This design was run with a modified .lib file in place of the original IHP SG13G2 PDK's. Gate delays, capacitances and power were changed (see the excerpt below), so these are not the results of the original IHP SG13G2. The PDK's .lef, .gds and wire RC files are unchanged.

===== src/rtl/mic_pkg.sv =====
`default_nettype none
// +----------------------------------------------------------------------+
// | Module   : mic_pkg                                                   |
// | Desc     : Shared mic clock constants and FSM state encoding         |
// | Revision : 1.0                                                       |
// +----------------------------------------------------------------------+
package mic_pkg;

    localparam int c_def_period = 40;
    localparam int c_div_min    = 4;

    typedef logic [1:0] mic_state_t;

    localparam mic_state_t c_st_idle = 2'd0;
    localparam mic_state_t c_st_run  = 2'd1;
    localparam mic_state_t c_st_stop = 2'd2;

endpackage
`default_nettype wire


===== src/rtl/mic_period_shadow.sv =====
`default_nettype none
// +----------------------------------------------------------------------+
// | Module   : mic_period_shadow                                         |
// | Desc     : Clamped period shadow register, pending flag and ack      |
// | Revision : 1.0                                                       |
// +----------------------------------------------------------------------+
module mic_period_shadow
    import mic_pkg::*;
#(
    parameter int CNT_W      = 16,
    parameter int DEF_PERIOD = c_def_period,
    parameter int DIV_MIN    = c_div_min
) (
    input  logic             clk,
    input  logic             rst,
    input  logic             i_freeze,
    input  logic             i_cfg_wr,
    input  logic [CNT_W-1:0] i_cfg_period,
    input  logic             i_apply_req,
    output logic             o_apply,
    output logic [CNT_W-1:0] o_shadow,
    output logic             o_cfg_ack
);

    localparam logic [CNT_W-1:0] c_min = CNT_W'(DIV_MIN);

    logic [CNT_W-1:0] r_shadow;
    logic             r_pending;
    logic             r_ack;
    logic [CNT_W-1:0] w_clamped;

    assign w_clamped = (i_cfg_period < c_min) ? c_min : i_cfg_period;
    // The apply uses the shadow as it stood before any write in this cycle.
    assign o_apply   = i_apply_req & r_pending & ~i_freeze;

    always_ff @(posedge clk) begin
        if (rst) begin
            r_shadow  <= CNT_W'(DEF_PERIOD);
            r_pending <= 1'b0;
            r_ack     <= 1'b0;
        end else if (i_freeze) begin
            r_ack <= 1'b0;
        end else begin
            r_ack <= o_apply;
            if (i_cfg_wr) begin
                r_shadow <= w_clamped;
            end
            r_pending <= i_cfg_wr | (r_pending & ~o_apply);
        end
    end

    assign o_shadow  = r_shadow;
    assign o_cfg_ack = r_ack;

endmodule
`default_nettype wire


===== src/rtl/mic_hclk_gen.sv =====
`default_nettype none
// +----------------------------------------------------------------------+
// | Module   : mic_hclk_gen                                              |
// | Desc     : Programmable mic bit clock generator with edge strobes    |
// | Revision : 1.0                                                       |
// +----------------------------------------------------------------------+
module mic_hclk_gen
    import mic_pkg::*;
#(
    parameter int CNT_W      = 16,
    parameter int DEF_PERIOD = c_def_period,
    parameter int DIV_MIN    = c_div_min
) (
    input  logic             clk,
    input  logic             rst,
    input  logic             speed_md,
    input  logic             en,
    input  logic             cfg_wr,
    input  logic [CNT_W-1:0] cfg_period,
    output logic             cfg_ack,
    output logic             mic_clk,
    output logic             mic_clk_pos,
    output logic             mic_clk_neg,
    output logic             busy,
    output logic [CNT_W-1:0] edge_cnt
);

    localparam logic [CNT_W-1:0] c_one = CNT_W'(1);

    mic_state_t       r_state, w_state_nxt;
    logic [CNT_W-1:0] r_cnt, w_cnt_nxt;
    logic [CNT_W-1:0] r_per_a;
    logic [CNT_W-1:0] r_edge_cnt, w_edge_nxt;
    logic             r_mic_clk, w_mic_clk_nxt;
    logic             r_pos, w_pos_nxt;
    logic             r_neg, w_neg_nxt;
    logic [CNT_W-1:0] w_high_a, w_cnt_inc, w_last;
    logic             w_boundary, w_apply_req, w_apply;
    logic [CNT_W-1:0] w_shadow;

    assign w_high_a   = r_per_a >> 1;
    assign w_cnt_inc  = r_cnt + c_one;
    assign w_last     = r_per_a - c_one;
    assign w_boundary = (r_cnt == w_last);

    mic_period_shadow #(
        .CNT_W      (CNT_W),
        .DEF_PERIOD (DEF_PERIOD),
        .DIV_MIN    (DIV_MIN)
    ) u_shadow (
        .clk          (clk),
        .rst          (rst),
        .i_freeze     (speed_md),
        .i_cfg_wr     (cfg_wr),
        .i_cfg_period (cfg_period),
        .i_apply_req  (w_apply_req),
        .o_apply      (w_apply),
        .o_shadow     (w_shadow),
        .o_cfg_ack    (cfg_ack)
    );

    always_comb begin
        w_state_nxt   = r_state;
        w_cnt_nxt     = r_cnt;
        w_mic_clk_nxt = r_mic_clk;
        w_edge_nxt    = r_edge_cnt;
        w_pos_nxt     = 1'b0;
        w_neg_nxt     = 1'b0;
        w_apply_req   = 1'b0;
        if (!speed_md) begin
            case (r_state)
                c_st_idle: begin
                    w_apply_req   = 1'b1;
                    w_cnt_nxt     = '0;
                    w_mic_clk_nxt = 1'b0;
                    if (en) begin
                        w_state_nxt   = c_st_run;
                        w_mic_clk_nxt = 1'b1;
                        w_pos_nxt     = 1'b1;
                        w_edge_nxt    = c_one;
                    end
                end
                c_st_run, c_st_stop: begin
                    if (w_boundary) begin
                        w_cnt_nxt   = '0;
                        w_apply_req = 1'b1;
                        // A stop request only takes effect once the period has run out.
                        if (en) begin
                            w_state_nxt   = c_st_run;
                            w_mic_clk_nxt = 1'b1;
                            w_pos_nxt     = 1'b1;
                            w_edge_nxt    = r_edge_cnt + c_one;
                        end else begin
                            w_state_nxt = c_st_idle;
                        end
                    end else begin
                        w_cnt_nxt   = w_cnt_inc;
                        w_state_nxt = en ? c_st_run : c_st_stop;
                        if (w_cnt_inc == w_high_a) begin
                            w_mic_clk_nxt = 1'b0;
                            w_neg_nxt     = 1'b1;
                        end
                    end
                end
                default: begin
                    w_state_nxt   = c_st_idle;
                    w_cnt_nxt     = '0;
                    w_mic_clk_nxt = 1'b0;
                end
            endcase
        end
    end

    always_ff @(posedge clk) begin
        if (rst) begin
            r_state    <= c_st_idle;
            r_cnt      <= '0;
            r_per_a    <= CNT_W'(DEF_PERIOD);
            r_edge_cnt <= '0;
            r_mic_clk  <= 1'b0;
            r_pos      <= 1'b0;
            r_neg      <= 1'b0;
        end else begin
            r_state    <= w_state_nxt;
            r_cnt      <= w_cnt_nxt;
            r_edge_cnt <= w_edge_nxt;
            r_mic_clk  <= w_mic_clk_nxt;
            r_pos      <= w_pos_nxt;
            r_neg      <= w_neg_nxt;
            if (w_apply) begin
                r_per_a <= w_shadow;
            end
        end
    end

    assign mic_clk     = r_mic_clk;
    assign mic_clk_pos = r_pos;
    assign mic_clk_neg = r_neg;
    assign busy        = (r_state != c_st_idle);
    assign edge_cnt    = r_edge_cnt;

endmodule
`default_nettype wire


===== config.mk =====
export PLATFORM = ihp-sg13g2
export DESIGN_NAME = mic_hclk_gen
export DESIGN_NICKNAME = d
export VERILOG_FILES = /design/src/rtl/mic_pkg.sv /design/src/rtl/mic_period_shadow.sv /design/src/rtl/mic_hclk_gen.sv
export SDC_FILE = /design/constraint.sdc
export NUM_CORES = 1
export LEC_CHECK = 0
export ABC_CLOCK_PERIOD_IN_PS = 7500
export BUFFER_PORTS_ARGS = -buffer_cell sg13g2_buf_4
export CORE_MARGIN = 20
export CORE_UTILIZATION = 40
export CTS_CLUSTER_SIZE = 7
export DETAILED_ROUTE_END_ITERATION = 8
export GPL_ROUTABILITY_DRIVEN = 0
export LIB_FILES = /design/modified/sg13g2_stdcell_typ_1p20V_25C.lib
export SLEW_MARGIN = 25
export SYNTH_ARGS = -nofsm -noshare
export SYNTH_HDL_FRONTEND = slang
export SYNTH_SLANG_ARGS = --single-unit

===== constraint.sdc =====
create_clock -name clk -period 7.5 [get_ports clk]
set_clock_uncertainty 0.05 [all_clocks]
set_input_delay 1.875 -clock clk [delete_from_list [all_inputs] [get_ports clk]]
set_output_delay 1.875 -clock clk [all_outputs]
set_load 0.01 [all_outputs]

===== ihp-sg13g2_excerpts/config.mk =====
# Excerpt of ihp-sg13g2/config.mk
# The design's config.mk overrides what is set with ?=.
export DONT_USE_CELLS += \
sg13g2_lgcp_1 \
sg13g2_sighold \
sg13g2_slgcp_1 \
sg13g2_dfrbp_2
export IO_PLACER_V ?= Metal2
export IO_PLACER_H ?= Metal3
export MIN_ROUTING_LAYER    ?= Metal2
export MAX_ROUTING_LAYER    ?= Metal5

===== ihp-sg13g2_excerpts/tech.lef =====
# Excerpt of ihp-sg13g2/lef/sg13g2_tech.lef
LAYER Metal2
  TYPE ROUTING ;
  DIRECTION VERTICAL ;
  PITCH 0.48 ;
  WIDTH 0.20 ;
END Metal2
LAYER Metal3
  TYPE ROUTING ;
  DIRECTION HORIZONTAL ;
  PITCH 0.42 ;
  WIDTH 0.20 ;
END Metal3
LAYER Metal4
  TYPE ROUTING ;
  DIRECTION VERTICAL ;
  PITCH 0.48 ;
  WIDTH 0.20 ;
END Metal4
LAYER Metal5
  TYPE ROUTING ;
  DIRECTION HORIZONTAL ;
  PITCH 0.42 ;
  WIDTH 0.20 ;
END Metal5
# Excerpt of ihp-sg13g2/lef/sg13g2_stdcell.lef
SITE CoreSite
  CLASS CORE ;
  SIZE 0.48 BY 3.78 ;
END CoreSite

===== ihp-sg13g2_excerpts/setRC.tcl =====
# Excerpt of ihp-sg13g2/setRC.tcl
# kohm/um and pF/um, for estimates until the routed wires are extracted.
set_layer_rc -layer Metal2 -resistance 2.53519E-03 -capacitance 1.69121E-04
set_layer_rc -layer Metal3 -resistance 1.54329E-03 -capacitance 1.82832E-04
set_layer_rc -layer Metal4 -resistance 6.31424E-04 -capacitance 1.66454E-04
set_layer_rc -layer Metal5 -resistance 6.84051E-04 -capacitance 8.57431E-05
set_wire_rc -signal -resistance 2.07259E-03 -capacitance 1.73072E-04
set_wire_rc -clock -resistance 2.48603E-03 -capacitance 1.44812E-04

===== ihp-sg13g2_excerpts/modified/cells.lib =====
/* Modified .lib (not the original IHP SG13G2 values) */
/* An excerpt, not the whole library; the values are the modified ones that the flow read. Cells:
   for some kinds of gate, the type with the most instances after synthesis of run 1. Some cells of
   the worst setup path after synthesis of run 1 are included. Some of that path's arcs have their
   delay table, with only the index points near the path's slews and loads. Further tables are
   examples, with their first few index points only. Other cells, attributes and tables are omitted.
   */
/* /design/modified/sg13g2_stdcell_typ_1p20V_25C.lib (modified) */
library (sg13g2_stdcell_typ_1p20V_25C) {
  delay_model : table_lookup;
  capacitive_load_unit (1,pf);
  leakage_power_unit : "1pW";
  time_unit : "1ns";
  voltage_unit : "1V";
  nom_voltage : 1.2;
  power_lut_template (POWER_7x7ds1) {
    variable_1 : input_transition_time;
    variable_2 : total_output_net_capacitance;
  }
  lu_table_template (TIMING_DELAY_7x7ds1) {
    variable_1 : input_net_transition;
    variable_2 : total_output_net_capacitance;
  }
  power_lut_template (passive_POWER_7x1ds1) {
    variable_1 : input_transition_time;
  }
  cell (sg13g2_a21oi_1) {
    area : 9.072;
    cell_leakage_power : 141.951;
    pin (Y) {
      direction : "output";
      function : "!((A1*A2)+B1)";
      max_capacitance : 0.3;
      timing () {
        related_pin : "A1";
        timing_sense : negative_unate;
        timing_type : combinational;
        cell_rise (TIMING_DELAY_7x7ds1) {
          index_1 ("0.0186, 0.0966");
          index_2 ("0.001, 0.0234, 0.039");
          values ( \
            "0.045972, 0.175129, 0.263361", \
            "0.0711948, 0.206939, 0.295587" \
          );
        }
      }
    }
    pin (A1) {
      direction : "input";
      capacitance : 0.00310434;
    }
    pin (A2) {
      direction : "input";
      capacitance : 0.00314097;
    }
    pin (B1) {
      direction : "input";
      capacitance : 0.00296464;
    }
  }
  cell (sg13g2_and2_1) {
    area : 9.072;
    cell_leakage_power : 140.362;
    pin (X) {
      direction : "output";
      function : "(A*B)";
      max_capacitance : 0.3;
      timing () {
        related_pin : "B";
        timing_sense : positive_unate;
        timing_type : combinational;
        cell_rise (TIMING_DELAY_7x7ds1) {
          index_1 ("0.0186, 0.0966, 0.174");
          index_2 ("0.001, 0.0234, 0.039");
          values ( \
            "0.0899978, 0.177428, 0.232787", \
            "0.129263, 0.217696, 0.273126", \
            "0.156032, 0.245986, 0.301489" \
          );
        }
      }
    }
    pin (A) {
      direction : "input";
      capacitance : 0.00249171;
    }
    pin (B) {
      direction : "input";
      capacitance : 0.0024854;
    }
  }
  cell (sg13g2_buf_1) {
    area : 7.2576;
    cell_leakage_power : 141.206;
    pin (X) {
      direction : "output";
      function : "A";
      max_capacitance : 0.3;
      timing () {
        related_pin : "A";
        timing_sense : positive_unate;
        timing_type : combinational;
        cell_fall (TIMING_DELAY_7x7ds1) {
          index_1 ("0.0186, 0.0966");
          index_2 ("0.0234, 0.039, 0.0648");
          values ( \
            "0.144574, 0.191317, 0.268225", \
            "0.190462, 0.237294, 0.314264" \
          );
        }
      }
    }
    pin (A) {
      direction : "input";
      capacitance : 0.00323665;
    }
  }
  cell (sg13g2_buf_4) {
    area : 14.5152;
    pin (X) {
      direction : "output";
      function : "A";
      max_capacitance : 1.2;
      timing () {
        related_pin : "A";
        timing_sense : positive_unate;
        timing_type : combinational;
        cell_rise (TIMING_DELAY_7x7ds1) {
          index_1 ("0.0186, 0.0966");
          index_2 ("0.001, 0.0936, 0.156");
          values ( \
            "0.094956, 0.196272, 0.255262", \
            "0.150833, 0.253734, 0.312417" \
          );
        }
      }
    }
    pin (A) {
      direction : "input";
      capacitance : 0.00529407;
    }
  }
  cell (sg13g2_dfrbpq_1) {
    area : 48.9888;
    cell_leakage_power : 495.201;
    pin (Q) {
      direction : "output";
      function : "IQ";
      max_capacitance : 0.3;
      timing () {
        related_pin : "CLK";
        timing_sense : non_unate;
        timing_type : rising_edge;
        cell_rise (TIMING_DELAY_7x7ds1) {
          index_1 ("0.0186, 0.0966, 0.174");
          index_2 ("0.001, 0.0234");
          values ( \
            "0.232905, 0.330118", \
            "0.288886, 0.386956", \
            "0.327132, 0.425023" \
          );
        }
      }
    }
    pin (CLK) {
      direction : "input";
      capacitance : 0.00335131;
      internal_power () {
        rise_power (passive_POWER_7x1ds1) {
          index_1 ("0.0186, 0.0966, 0.174");
          values ( \
            "0.0128143, 0.0123662, 0.0123968" \
          );
        }
      }
    }
    pin (D) {
      direction : "input";
      capacitance : 0.00171774;
    }
    pin (RESET_B) {
      direction : "input";
      capacitance : 0.00615486;
    }
    ff (IQ,IQN) {
      clear : "RESET_B'";
      clocked_on : "CLK";
      next_state : "D";
    }
  }
  cell (sg13g2_inv_1) {
    area : 5.4432;
    cell_leakage_power : 54.1828;
    pin (Y) {
      direction : "output";
      function : "!(A)";
      max_capacitance : 0.3;
      timing () {
        related_pin : "A";
        timing_sense : negative_unate;
        timing_type : combinational;
        cell_rise (TIMING_DELAY_7x7ds1) {
          index_1 ("0.0186, 0.0966, 0.174");
          index_2 ("0.001, 0.0234, 0.039");
          values ( \
            "0.0207703, 0.0857459, 0.129418", \
            "0.0402317, 0.128653, 0.174065", \
            "0.0499539, 0.16264, 0.213349" \
          );
        }
      }
    }
    pin (A) {
      direction : "input";
      capacitance : 0.00301082;
    }
  }
  cell (sg13g2_mux2_1) {
    area : 18.144;
    cell_leakage_power : 199.535;
    pin (X) {
      direction : "output";
      function : "(!S*A0)+(S*A1)";
      max_capacitance : 0.3;
      timing () {
        related_pin : "A0";
        timing_sense : positive_unate;
        timing_type : combinational;
        cell_rise (TIMING_DELAY_7x7ds1) {
          index_1 ("0.0186, 0.0966, 0.174");
          index_2 ("0.001, 0.0234");
          values ( \
            "0.103424, 0.195873", \
            "0.149915, 0.242799", \
            "0.181552, 0.275605" \
          );
        }
      }
      internal_power () {
        related_pin : "S";
        rise_power (POWER_7x7ds1) {
          index_1 ("0.0186, 0.0966, 0.174");
          index_2 ("0.001, 0.0234");
          values ( \
            "0.00680758, 0.00709303", \
            "0.00673907, 0.00701005", \
            "0.00671567, 0.00693355" \
          );
        }
      }
    }
    pin (A0) {
      direction : "input";
      capacitance : 0.00336447;
    }
    pin (A1) {
      direction : "input";
      capacitance : 0.00349038;
    }
    pin (S) {
      direction : "input";
      capacitance : 0.00611088;
    }
  }
  cell (sg13g2_nand2_1) {
    area : 7.2576;
    cell_leakage_power : 97.4947;
    pin (Y) {
      direction : "output";
      function : "!(A*B)";
      max_capacitance : 0.3;
      timing () {
        related_pin : "A";
        timing_sense : negative_unate;
        timing_type : combinational;
        cell_fall (TIMING_DELAY_7x7ds1) {
          index_1 ("0.0186, 0.0966");
          index_2 ("0.001, 0.0234");
          values ( \
            "0.0331642, 0.136556", \
            "0.0582243, 0.182159" \
          );
        }
      }
      internal_power () {
        related_pin : "B";
        rise_power (POWER_7x7ds1) {
          index_1 ("0.0186, 0.0966");
          index_2 ("0.001, 0.0234");
          values ( \
            "0.00126598, 0.00136173", \
            "0.00116697, 0.00127338" \
          );
        }
      }
    }
    pin (A) {
      direction : "input";
      capacitance : 0.00323224;
    }
    pin (B) {
      direction : "input";
      capacitance : 0.00333549;
    }
  }
  cell (sg13g2_nand4_1) {
    area : 10.8864;
    pin (Y) {
      direction : "output";
      function : "!(A*B*C*D)";
      max_capacitance : 0.3;
      timing () {
        related_pin : "D";
        timing_sense : negative_unate;
        timing_type : combinational;
        cell_fall (TIMING_DELAY_7x7ds1) {
          index_1 ("0.0966, 0.174");
          index_2 ("0.001, 0.0234");
          values ( \
            "0.119673, 0.318984", \
            "0.13915, 0.34478" \
          );
        }
      }
    }
    pin (A) {
      direction : "input";
      capacitance : 0.00321555;
    }
    pin (B) {
      direction : "input";
      capacitance : 0.00337158;
    }
    pin (C) {
      direction : "input";
      capacitance : 0.00339256;
    }
    pin (D) {
      direction : "input";
      capacitance : 0.00335926;
    }
  }
  cell (sg13g2_nor2b_1) {
    area : 9.072;
    pin (Y) {
      direction : "output";
      function : "!(A+!B_N)";
      max_capacitance : 0.3;
      timing () {
        related_pin : "B_N";
        timing_sense : positive_unate;
        timing_type : combinational;
        cell_rise (TIMING_DELAY_7x7ds1) {
          index_1 ("0.0186, 0.0966");
          index_2 ("0.001, 0.0234");
          values ( \
            "0.107117, 0.302767", \
            "0.157089, 0.353108" \
          );
        }
      }
    }
    pin (A) {
      direction : "input";
      capacitance : 0.00380052;
    }
    pin (B_N) {
      direction : "input";
      capacitance : 0.00294571;
    }
  }
  cell (sg13g2_nor3_1) {
    area : 9.072;
    cell_leakage_power : 81.7723;
    pin (Y) {
      direction : "output";
      function : "!(A+B+C)";
      max_capacitance : 0.3;
      timing () {
        related_pin : "C";
        timing_sense : negative_unate;
        timing_type : combinational;
        cell_rise (TIMING_DELAY_7x7ds1) {
          index_1 ("0.0966, 0.174, 0.3294");
          index_2 ("0.001, 0.0234");
          values ( \
            "0.119093, 0.425127", \
            "0.143633, 0.470314", \
            "0.177951, 0.559437" \
          );
        }
      }
    }
    pin (A) {
      direction : "input";
      capacitance : 0.00391427;
    }
    pin (B) {
      direction : "input";
      capacitance : 0.00392894;
    }
    pin (C) {
      direction : "input";
      capacitance : 0.00376839;
    }
  }
  cell (sg13g2_o21ai_1) {
    area : 9.072;
    cell_leakage_power : 83.5824;
    pin (Y) {
      direction : "output";
      function : "!((A1+A2)*B1)";
      max_capacitance : 0.3;
      timing () {
        related_pin : "A1";
        timing_sense : negative_unate;
        timing_type : combinational;
        cell_rise (TIMING_DELAY_7x7ds1) {
          index_1 ("0.0186, 0.0966, 0.174");
          index_2 ("0.001, 0.0234");
          values ( \
            "0.05481, 0.183374", \
            "0.0781856, 0.209946", \
            "0.0933849, 0.232687" \
          );
        }
      }
    }
    pin (A1) {
      direction : "input";
      capacitance : 0.00468645;
    }
    pin (A2) {
      direction : "input";
      capacitance : 0.00464343;
    }
    pin (B1) {
      direction : "input";
      capacitance : 0.00446139;
    }
  }
  cell (sg13g2_or3_1) {
    area : 12.7008;
    cell_leakage_power : 103.635;
    pin (X) {
      direction : "output";
      function : "(A+B+C)";
      max_capacitance : 0.3;
      timing () {
        related_pin : "A";
        timing_sense : positive_unate;
        timing_type : combinational;
        cell_rise (TIMING_DELAY_7x7ds1) {
          index_1 ("0.0186, 0.0966, 0.174");
          index_2 ("0.001, 0.0234, 0.039");
          values ( \
            "0.0626197, 0.128231, 0.17063", \
            "0.102279, 0.168273, 0.210633", \
            "0.129242, 0.196295, 0.238618" \
          );
        }
      }
    }
    pin (A) {
      direction : "input";
      capacitance : 0.00274988;
    }
    pin (B) {
      direction : "input";
      capacitance : 0.00267929;
    }
    pin (C) {
      direction : "input";
      capacitance : 0.00254726;
    }
  }
  cell (sg13g2_tiehi) {
    area : 7.2576;
    cell_leakage_power : 33.6783;
    pin (L_HI) {
      direction : "output";
      function : "1";
    }
  }
  cell (sg13g2_xnor2_1) {
    area : 14.5152;
    cell_leakage_power : 223.982;
    pin (Y) {
      direction : "output";
      function : "!(A^B)";
      max_capacitance : 0.3;
      timing () {
        related_pin : "A";
        timing_sense : non_unate;
        timing_type : combinational;
        cell_rise (TIMING_DELAY_7x7ds1) {
          index_1 ("0.0186, 0.0966, 0.174");
          index_2 ("0.001, 0.0234, 0.039");
          values ( \
            "0.042429, 0.145404, 0.215551", \
            "0.0639115, 0.170495, 0.240926", \
            "0.0772568, 0.192166, 0.263206" \
          );
        }
      }
    }
    pin (A) {
      direction : "input";
      capacitance : 0.00550935;
    }
    pin (B) {
      direction : "input";
      capacitance : 0.00498654;
    }
  }
}

(results with the modified .lib)
# ---- Use of the excerpt's cells after synthesis of run 1
# cell n total_area_um2
set synth_cell_usage {}
lappend synth_cell_usage {dfrbpq_1 71 3478.2}
lappend synth_cell_usage {nand2_1 64 464.5}
lappend synth_cell_usage {a21oi_1 40 362.9}
lappend synth_cell_usage {nor3_1 35 317.5}
lappend synth_cell_usage {nor2b_1 34 308.4}
lappend synth_cell_usage {mux2_1 30 544.3}
lappend synth_cell_usage {buf_1 30 217.7}
lappend synth_cell_usage {nand4_1 22 239.5}
lappend synth_cell_usage {inv_1 20 108.9}
lappend synth_cell_usage {xnor2_1 19 275.8}
lappend synth_cell_usage {o21ai_1 19 172.4}
lappend synth_cell_usage {and2_1 17 154.2}
lappend synth_cell_usage {buf_4 9 130.6}
lappend synth_cell_usage {or3_1 6 76.2}
lappend synth_cell_usage {tiehi 1 7.3}
lappend synth_cell_usage {{other types (19)} 195 2263.9}
lappend synth_cell_usage {{all cells} 612 9122.3}

# ---- Slew, load and delay along the worst setup path after synthesis of run 1
# OpenSTA, ideal clock, no wires.
dict set report synth_path_start {
  path_kind {input to register}
  port_arrival_ns 1.8750
}
# cell arc edge_in_out input_transition_ns fanout load_cap_pF arc_delay_ns out_arrival_ns
set synth_arcs {}
lappend synth_arcs {nor2b_1 {B_N -> Y} {rise -> rise} 0.0000 3 0.0095 0.1692 2.0442}
lappend synth_arcs {and2_1 {B -> X} {rise -> rise} 0.1426 1 0.0055 0.1632 2.2074}
lappend synth_arcs {buf_4 {A -> X} {rise -> rise} 0.0494 8 0.0284 0.1472 2.3546}
lappend synth_arcs {nand2_1 {A -> Y} {rise -> fall} 0.0619 2 0.0068 0.0766 2.4312}
lappend synth_arcs {buf_1 {A -> X} {fall -> fall} 0.0660 10 0.0366 0.2121 2.6433}
lappend synth_arcs {nor3_1 {C -> Y} {fall -> rise} 0.1600 1 0.0035 0.1752 2.8185}
lappend synth_arcs {nand4_1 {D -> Y} {rise -> fall} 0.1564 1 0.0032 0.1546 2.9731}
lappend synth_arcs {nand3_1 {A -> Y} {fall -> rise} 0.0987 1 0.0017 0.0575 3.0306}
dict set report synth_capture {
  arrival_ns 3.0306
  required_ns 7.2662
  setup_slack_ns 4.2356
}

(results with the modified .lib)
==> results of run 1 <==
-- metrics by stage --
step                      util, %  instances  setup WS, ns  power [uW]
after global placement       44.6        717          3.69         655
after CTS                    48.4        743          3.90        1060
final                        48.4        743          3.83        1050
after global routing         48.4        743          3.47        1090
after detailed placement     44.6        717          3.60         656
after floorplan                 -        682          4.24         642
-- kinds of logic (layout without fill, tap and decap cells) --
| group | count (synthesis) | in the layout | synth area share [%] |
|---|---|---|---|
| AO/OA/AOI/OAI | 90 | 90 | 10.1 |
| buffers and inverters | 73 | 134 | 8.31 |
| XOR/XNOR | 32 | 32 | 5.09 |
| other | 1 | 71 | 0.0796 |
| AND/OR/NAND/NOR | 315 | 315 | 32.3 |
| flip-flops | 71 | 71 | 38.1 |
| multiplexers | 30 | 30 | 5.97 |
-- tightest hold or removal path, delay by kind of cell, from the launching register on --
family	cells	cell delay (ns)
AO/OA/AOI/OAI	1	0.05
flip-flops	1	0.27
AND/OR/NAND/NOR	1	0.04
-- metal layers --
layer,up-vias,track usage (%)
Metal3,116,10.7
Metal2,2082,16.9
Metal4,5,0.136
Metal5,-,0
Metal1,2389,-
-- registers in the layout (all words and copies together), names as in the netlist --
signal,cells
mic_clk_pos,1
r_per_a,16
mic_clk_neg,1
mic_clk,1
u_shadow.o_shadow,16
u_shadow.r_pending,1
u_shadow.o_cfg_ack,1
r_cnt,16
edge_cnt,16
r_state,2
-- cells in the mapped netlist, drive strengths merged, types with 18 or more instances --
library cell | number | area (um2)
o21ai | 19 | 172
nand2 | 64 | 464
nand3 | 35 | 318
nor3 | 36 | 334
nor2 | 32 | 232
nor2b | 34 | 308
nand4 | 22 | 240
dfrbpq | 71 | 3480
xnor2 | 19 | 276
nor4 | 18 | 207
inv | 20 | 109
buf | 53 | 650
a21oi | 42 | 392
mux2 | 30 | 544
-- cells in the final DEF (no fill, tap or decap), types with 6 or more instances in the layout --
master    count
and2_1       17
inv_1        20
nor4_1       17
and3_1        9
buf_2         9
a221oi_1      9
nor2b_1      34
mux2_1       30
nand2b_1     10
nand2_1      64
nand3b_1     17
a21o_1        7
a22oi_1      13
nand4_1      22
nor3_1       35
tiehi        71
buf_1        47
a21oi_1      40
or3_1         6
xnor2_1      19
xor2_1       13
buf_4        41
dfrbpq_1     71
nor2_1       32
nand3_1      35
o21ai_1      19
buf_16       16
-- layout make-up --
cell class | instances | area [um2]
sequential | 71 | 3480
timing repair buffer | 88 | 936
tie | 71 | 515
inverter | 20 | 109
clock buffer | 26 | 831
fill | 1320 | 11500
multi-input combinational | 467 | 4880
-- power by group --
group          switching [uW]  internal [uW]
clock                     171            232
sequential               3.94            598
combinational            31.6           14.9
-- worst paths after layout --
check                                          start                            endpoint  slack, ns
setup / recovery             r_per_a[2]$_SDFFE_PP0P_           edge_cnt[13]$_SDFFE_PP0P_       3.83
hold / removal    u_shadow.o_shadow[12]$_SDFFE_PP0P_  u_shadow.o_shadow[12]$_SDFFE_PP0P_       0.37
hold reg to reg   u_shadow.o_shadow[12]$_SDFFE_PP0P_  u_shadow.o_shadow[12]$_SDFFE_PP0P_       0.37
setup reg to reg             r_per_a[2]$_SDFFE_PP0P_           edge_cnt[13]$_SDFFE_PP0P_       3.83
==> flow_summary.json, run 1 <==
{
  "drt_iter0_markers": 303,
  "hold_path_depth": 2,
  "cts_setup_buffers": 0,
  "highest_layer": "Metal5",
  "finalSetupTns_ns": 0,
  "ir_drop_uv": 2140,
  "synth_area_mm2": 0.00912,
  "grt_pass1_wl_um": 28900,
  "arrival_ns": 3.92,
  "cts_sinks": 71,
  "cts_tree": "done",
  "wl_metal4_um": 642,
  "crit_fanout": 8,
  "slowest_delay_ns": 0.58,
  "wl_metal2_um": 9240,
  "syn_area_per_cell_um2": 14.9,
  "powerDensity_mw_per_mm2": 97.9,
  "critPathKind": "flop to flop",
  "dr_total_vias": 4592,
  "cp-start-kind": "flop",
  "cts_root_buf": "buf_8",
  "finalSetupViolations": 0,
  "p_leak_uw": 0.517,
  "cp.required_ns": 7.76,
  "wl_metal3_um": 7700,
  "worstPathCellList": "buf_1 > nor4_2 > nand3_1 > a21o_1 > a221oi_1 > nand4_1 > buf_1 > buf_1 > buf_1 > o21ai_1 > nand3_1",
  "cts_resized": 0,
  "syn_to_final_growth_pct": 17.8,
  "cp_common_cell": "buf_1",
  "cp_num_buf_inv": 4,
  "ys_ff_latch": 71,
  "tightest_slew_ns": 0.766,
  "grt_antenna_before_repair": 0,
  "taps": 0,
  "slowest_stage": "nand4_1",
  "failed_checks": "fanout limit",
  "relSlewSlack_pct": 69.5,
  "status": "complete, but fails checks",
  "drv_fanout": 1,
  "r2r_cells": 11,
  "die-height_um": 191,
  "drv_slew": 0,
  "worst-path-stages": 11,
  "hold_class": "flop to flop",
  "synth_cells": 612,
  "hpwlAfterDp_um": 13400,
  "antennaDiodeCount": 0,
  "synthFlopType": "dfrbpq_1",
  "first_pass_iters": 4,
  "grt_overflow_total": 0,
  "fp.coreArea_mm2": 0.0222,
  "clockBufferDepth": 2,
  "ys_seq_area_share_pct": 38.1,
  "start_util_pct": 41.1,
  "cp-end-kind": "flop",
  "die_width_um": 191,
  "layout.nets": 757,
  "ant_nets": 0,
  "drive_above_1_share_pct": 9.56,
  "finalCritPeriodShare_pct": 48.9,
  "wl_um": 17600,
  "vias_per_cell": 6.18,
  "pin_count": 42,
  "yosysWarnings": 1,
  "grt_max_degree": 17,
  "hold_viol": 0,
  "clk_pin_slew_ns": 0.05,
  "row_count": 39,
  "cts.htree.levels": 4,
  "grt_pass1_vias": 4632,
  "wl_per_cell_um": 23.8,
  "clk_latency_ns": 0.49,
  "cts_hold_buf": 0,
  "cts_buffers": 17,
  "dpl_cell_area_mm2": 0.00992,
  "rsz0062_at_grt": "false",
  "holdWs_ns": 0.371,
  "die_area_mm2": 0.0365,
  "cp_top_family": "simple AND/OR/NAND/NOR gates",
  "gr-usage-all-layers_pct": 6.75,
  "cap_violations": 0,
  "synth_cell_types": 34,
  "drc_errors": 0,
  "port_buffers": 41,
  "min_period_ns": 3.67,
  "fmax_mhz": 273,
  "fin_area_mm2": 0.0107
}
Note: power is estimated with default switching activity, not from simulation.
==> inputs of run 2 (changes only) <==
--- a/config.mk
+++ b/config.mk
@@ -5,7 +5,8 @@
 export SDC_FILE = /design/constraint.sdc
 export NUM_CORES = 1
 export LEC_CHECK = 0
-export ABC_CLOCK_PERIOD_IN_PS = 7500
+export ABC_AREA = 1
+export ABC_CLOCK_PERIOD_IN_PS = 3600
 export BUFFER_PORTS_ARGS = -buffer_cell sg13g2_buf_4
 export CORE_MARGIN = 20
 export CORE_UTILIZATION = 40
==> constraint.sdc (replaced) <==
create_clock -name clk -period 3.6 [get_ports clk]
set_clock_uncertainty 0.05 [all_clocks]
set_input_delay 0.9 -clock clk [delete_from_list [all_inputs] [get_ports clk]]
set_output_delay 0.9 -clock clk [all_outputs]
set_load 0.01 [all_outputs]
(results with the modified .lib)
==> run 2 against run 1 <==
Against the previous run: worst hold slack got worse by 0.0080 ns; combinational power increased by 110%; fmax increased by 20%; the flow still finishes with violations (fanout limit); clock-buffer cell count unchanged.
==> flow_summary.json, run 2 <==
{
  "placed_cells": 628,
  "cts_tree": "done",
  "synth_cells": 513,
  "arrival_ns": 3.35,
  "dr_total_vias": 3387,
  "fin_area_mm2": 0.00906,
  "cp-start-kind": "flop",
  "wl_metal4_um": 141,
  "syn_to_final_growth_pct": 20.6,
  "ys_ff_latch": 71,
  "grt_max_degree": 17,
  "wl_um": 11900,
  "switching_share_pct": 18.3,
  "p_seq_share_pct": 66.9,
  "synth_most_common_cell": "nand2_1",
  "ir_drop_uv": 3320,
  "holdWs_ns": 0.363,
  "wl_metal2_um": 6360,
  "grt_busiest_layer": "Metal2",
  "rsz0062_at_grt": "false",
  "cts_buffers": 17,
  "first_pass_iters": 4,
  "finalSetupTns_ns": 0,
  "die-height_um": 177,
  "hpwlAfterDp_um": 9370,
  "drt_iter0_markers": 104,
  "drv_slew": 0,
  "start_util_pct": 41.5,
  "drive_above_1_share_pct": 14.1,
  "clockBufferDepth": 2,
  "cp.required_ns": 3.90,
  "grt_pass1_vias": 3562,
  "fp.coreArea_mm2": 0.0181,
  "fin_cells": 654,
  "synth_area_leaders": "dfrbpq_1, xnor2_1, a21oi_1, nand2_1, o21ai_1",
  "ys_seq_area_share_pct": 46.3,
  "grt_overflow_total": 0,
  "fmax_mhz": 328,
  "syn_area_per_cell_um2": 14.6,
  "yosysWarnings": 1,
  "slowest_stage": "dfrbpq_1",
  "cp_top_family": "simple AND/OR/NAND/NOR gates",
  "clock_power_share_pct": 27.8,
  "synth_cell_types": 25,
  "port_buffers": 41,
  "gr-usage-all-layers_pct": 5.49,
  "failed_checks": "fanout limit",
  "die_width_um": 177,
  "gr-usage-metal4_pct": 0,
  "dpl_cell_area_mm2": 0.00859,
  "mostFrequentLayoutCells": "nand2_1, a21oi_1, dfrbpq_1, tiehi, inv_1",
  "yosys-top-cells-count": "nand2_1, a21oi_1, dfrbpq_1",
  "drc_errors": 0,
  "cts_hold_buf": 0,
  "cts_root_buf": "buf_4",
  "wl_per_cell_um": 18.1,
  "p_sw_uw": 346,
  "finalSetupViolations": 0,
  "taps": 0,
  "grt_antenna_before_repair": 0,
  "critPathKind": "flop to flop",
  "ant_nets": 0,
  "synth_top_area_share_pct": 46.3,
  "post-place-ws_ns": 0.599,
  "grt_pass1_wl_um": 20200,
  "cap_violations": 0,
  "tightest_slew_ns": 0.387,
  "status": "complete, but fails checks",
  "synth_area_mm2": 0.00752,
  "hold_class": "flop to flop",
  "antennaDiodeCount": 0,
  "cp-end-kind": "flop",
  "final_common_cell": "nand2_1",
  "finalCritPeriodShare_pct": 84.7,
  "cts_resized": 0,
  "synthFlopType": "dfrbpq_1",
  "use_metal3_pct": 9.02,
  "cts_sinks": 71,
  "min_period_ns": 3.05,
  "powerDensity_mw_per_mm2": 209,
  "clk_pin_slew_ns": 0.06,
  "cellInternalPower_uw": 1550,
  "cp_common_cell": "nand4_1",
  "power_frac_comb_pct": 5.3,
  "layout.nets": 668,
  "worstPathCellList": "nor2_2 > nand4_1 > inv_1 > nand4_1 > inv_2 > nand4_1 > inv_2 > nand3_1 > xnor2_1 > xnor2_1 > nand3_1 > o21ai_1 > buf_1 > nand2_2 > buf_1 > or3_1 > a21oi_1",
  "relSlewSlack_pct": 84.6,
  "hold_viol": 0,
  "drv_fanout": 1,
  "crit_fanout": 8,
  "wl_metal3_um": 5350,
  "pin_count": 42,
  "grtUsagemetal2_pct": 13.4,
  "cts.htree.levels": 4,
  "slowest_delay_ns": 0.35,
  "row_count": 35,
  "die_area_mm2": 0.0314,
  "fin_ws_ns": 0.551,
  "p_leak_uw": 0.404,
  "cts_setup_buffers": 0,
  "synth_area_leader_cell": "dfrbpq_1",
  "vias_per_cell": 5.18,
  "cp_num_buf_inv": 5,
  "clk_latency_ns": 0.54
}
==> run 2: worst register-to-register path, delay by kind of cell, from the launching register on <==
kind | cells | stage delay (ns)
AND/OR/NAND/NOR | 8 | 1.22
buffers and inverters | 5 | 0.72
flip-flops | 1 | 0.35
AO/OA/AOI/OAI | 2 | 0.34
XOR/XNOR | 2 | 0.16
==> run 2: logic make-up (layout without fill, tap and decap cells) <==
group	after synthesis	after routing	synth area share [%]
other	1	71	0.0966
XOR/XNOR	58	58	11.2
buffers and inverters	95	166	8.50
flip-flops	71	71	46.3
AO/OA/AOI/OAI	118	118	14.3
AND/OR/NAND/NOR	170	170	19.6
==> run 2: cell type report <==
cell class	instances	area [um2]
Inverter	75	432
Sequential cell	71	3480
Timing Repair Buffer	65	773
Clock buffer	26	474
Tie cell	71	515
Multi-Input combinational cell	346	3390
Fill cell	1100	9040
==> run 2: worst paths after layout <==
| check | startpoint | end | slack (ns) | depth (start not counted) |
|---|---|---|---|---|
| hold reg to reg | u_shadow.o_shadow[12]$_SDFFE_PP0P_ | u_shadow.o_shadow[12]$_SDFFE_PP0P_ | 0.36 | 2 |
| hold / removal | u_shadow.o_shadow[12]$_SDFFE_PP0P_ | u_shadow.o_shadow[12]$_SDFFE_PP0P_ | 0.36 | 2 |
| setup reg to reg | r_per_a[1]$_SDFFE_PP0P_ | edge_cnt[8]$_SDFFE_PP0P_ | 0.55 | 17 |
| setup / recovery | r_per_a[1]$_SDFFE_PP0P_ | edge_cnt[8]$_SDFFE_PP0P_ | 0.55 | 17 |
==> run 2: power groups by stage <==
stage               clock (uW)  sequential (uW)  combinational, uW
floorplan                    0             1290               71.8
global placement             0             1290               97.7
detailed placement           0             1290               98.9
CTS                        547             1270               99.5
global route               580             1270                114
finish                     527             1270               99.5
==> run 2: metrics by stage <==
step                      utilization (%)  total power, uW
final                                50.1             1890
after floorplan                         -             1360
after detailed placement             47.5             1390
after global placement               47.5             1390
after global routing                 50.1             1960
after CTS                            50.1             1910
==> run 2: layer usage <==
metal   vias to the layer above  share of wire (%)
Metal1                     1927                  -
Metal3                       35                 45
Metal4                        0                1.2
Metal2                     1425                 54
Metal5                        -                  0
==> inputs of run 3 (changes only) <==
--- a/config.mk
+++ b/config.mk
@@ -5,8 +5,8 @@
 export SDC_FILE = /design/constraint.sdc
 export NUM_CORES = 1
 export LEC_CHECK = 0
-export ABC_AREA = 1
-export ABC_CLOCK_PERIOD_IN_PS = 3600
+export ABC_AREA = 0
+export ABC_CLOCK_PERIOD_IN_PS = 2600
 export BUFFER_PORTS_ARGS = -buffer_cell sg13g2_buf_4
 export CORE_MARGIN = 20
 export CORE_UTILIZATION = 40
==> constraint.sdc (replaced) <==
create_clock -name clk -period 2.6 [get_ports clk]
set_clock_uncertainty 0.05 [all_clocks]
set_input_delay 0.65 -clock clk [delete_from_list [all_inputs] [get_ports clk]]
set_output_delay 0.65 -clock clk [all_outputs]
set_load 0.01 [all_outputs]
(results with the modified .lib)
==> run 3 against run 2 <==
Against the previous run: the run still ends with fanout limit unresolved; combinational power grew 44%; worst hold slack lost 0.056 ns; final cell count increased by 18%; critical path depth is 5 lower; clock power rose by 120%; non-clock buffer count increased by 52; sequential share of layout area fell by 7.0 points; flip-flop and latch count stayed put; register-to-register slack got worse by 0.42 ns; fmax increased by 23%; largest cell class is now multi-input combinational cells.
==> flow_summary.json, run 3 (synthesis results as in run 1) <==
{
  "grt_pass1_vias": 4622,
  "layout.nets": 786,
  "relSlewSlack_pct": 80.6,
  "first_pass_iters": 4,
  "cp.required_ns": 2.87,
  "cap_violations": 0,
  "dr_total_vias": 4609,
  "die_area_mm2": 0.0365,
  "row_count": 39,
  "cts_buffers": 17,
  "min_period_ns": 2.47,
  "clk_pin_slew_ns": 0.05,
  "start_util_pct": 41.1,
  "grt_pass1_wl_um": 28400,
  "tightest_slew_ns": 0.486,
  "die_width_um": 191,
  "cellInternalPower_uw": 2440,
  "syn_to_final_growth_pct": 21.8,
  "finalSetupViolations": 0,
  "hpwlAfterDp_um": 13800,
  "taps": 0,
  "gr-usage-all-layers_pct": 6.61,
  "cts_sinks": 71,
  "cts_tree": "done",
  "power_frac_comb_pct": 4.7,
  "total_power_uw": 3050,
  "powerDensity_mw_per_mm2": 274,
  "p_leak_uw": 0.514,
  "crit_fanout": 8,
  "p_seq_share_pct": 57.0,
  "grt_overflow_total": 0,
  "hold_class": "primary input to flop",
  "fmax_mhz": 405,
  "p_sw_uw": 600,
  "drc_errors": 0,
  "cts_hold_buf": 0,
  "cp-start-kind": "flop",
  "port_buffers": 41,
  "post-place-ws_ns": -0.149,
  "clock_power_share_pct": 38.3,
  "cts_root_buf": "buf_8",
  "switching_share_pct": 19.7,
  "cts.htree.levels": 4,
  "drv_fanout": 1,
  "drt_iter0_markers": 288,
  "status": "complete, but fails checks",
  "mostFrequentLayoutCells": "tiehi, dfrbpq_1, nand2_1",
  "failed_checks": "fanout limit",
  "vias_per_cell": 5.97,
  "clk_latency_ns": 0.51,
  "ir_drop_uv": 3130,
  "wl_metal3_um": 7710,
  "wl_metal2_um": 9500,
  "drive_above_1_share_pct": 12.4,
  "cp-end-kind": "flop",
  "fp.coreArea_mm2": 0.0222,
  "arrival_ns": 2.74,
  "hold_viol": 0,
  "die-height_um": 191,
  "fill_cells": 1274,
  "clockBufferDepth": 2,
  "finalCritPeriodShare_pct": 95.0,
  "drv_slew": 0,
  "wl_um": 17800,
  "wl_per_cell_um": 23.0,
  "critPathKind": "flop to flop",
  "fin_ws_ns": 0.130,
  "final_common_cell": "tiehi",
  "ant_nets": 0,
  "grt_max_degree": 17,
  "antennaDiodeCount": 0,
  "pin_count": 42,
  "grt_antenna_before_repair": 0,
  "wl_metal4_um": 542
}
[run 3: cell count changes in the layout (fill, tap and decap cells not counted), moves of 13 or more]
cell and delta:
inv_1 -46, buf_1 +38, xnor2_1 -35, nor2b_1 +34, nor3_1 +34, a21oi_1 -31
mux2_1 +30, o21ai_1 -27, nor2_1 +23, and2_1 +17, nand3b_1 +17, buf_16 +16
nand2_1 -16, a22oi_1 +13
[run 3: cell type report]
class                      count  area (um2)  share of cell area, %
clock buffer                  26         831                   7.48
inverter                      20         109                  0.980
multi-input combinational    467        4920                   44.3
sequential                    71        3490                   31.4
tie                           71         515                   4.64
timing repair buffer         117        1250                   11.3
[run 3: critical path: stages (launching register included)]
cell	delay (ns)
dfrbpq_2	0.33
nor4_2	0.23
buf_2	0.23
buf_2	0.15
nand3_1	0.11
xnor2_1	0.11
a221oi_1	0.21
nand4_1	0.20
buf_4	0.20
buf_4	0.15
buf_4	0.16
o21ai_1	0.09
a221oi_1	0.09
[run 3: what timing repair did]
action	CTS	global route
endpoints found under the setup margin	42	43
gates cloned	0	0
gates resized for setup	1	11
pin swaps	1	6
hold endpoints to repair	0	0
setup buffers	2	7
[run 3: routing by layer]
| layer | GRT usage (%) | part of all wire [%] | vias to the layer above |
|---|---|---|---|
| Metal5 | 0 | 0.20 | - |
| Metal4 | 0.148 | 3.0 | 3 |
| Metal3 | 10.8 | 43 | 109 |
| Metal2 | 16.1 | 53 | 2052 |
| Metal1 | - | - | 2445 |
[run 3: path summary, 6_finish.rpt]
path	startpoint	end	slack, ns	cells past startpoint
max	r_per_a[2]$_SDFFE_PP0P_	edge_cnt[4]$_SDFFE_PP0P_	0.13	12
min	cfg_period[2]	u_shadow.o_shadow[2]$_SDFFE_PP0P_	0.31	3
max reg2reg	r_per_a[2]$_SDFFE_PP0P_	edge_cnt[4]$_SDFFE_PP0P_	0.13	12
min reg2reg	u_shadow.o_shadow[9]$_SDFFE_PP0P_	u_shadow.o_shadow[9]$_SDFFE_PP0P_	0.37	2
[run 3: power by group through the flow]
| stage | registers (uW) | clock network [uW] | logic, uW |
|---|---|---|---|
| 6_report | 1740 | 1170 | 143 |
| 5_1_grt | 1740 | 1240 | 159 |
| 3_5_place_dp | 1760 | 0 | 140 |
| 2_1_floorplan | 1760 | 0 | 94.2 |
| 3_3_place_gp | 1760 | 0 | 137 |
| 4_1_cts | 1740 | 1190 | 140 |
[run 3: through the flow]
step | TNS [ns] | util (%) | std cells | cell area, um2 | hold WS [ns]
after floorplan | 0 | - | 682 | 9630 | 0.338
after global routing | -0.00422 | 50.0 | 772 | 11100 | 0.271
final | 0 | 50.0 | 772 | 11100 | 0.307
after detailed placement | -3.18 | 45.7 | 737 | 10200 | 0.355
after CTS | 0 | 49.5 | 765 | 11000 | 0.282
after global placement | -0.0315 | 45.7 | 737 | 10200 | 0.349
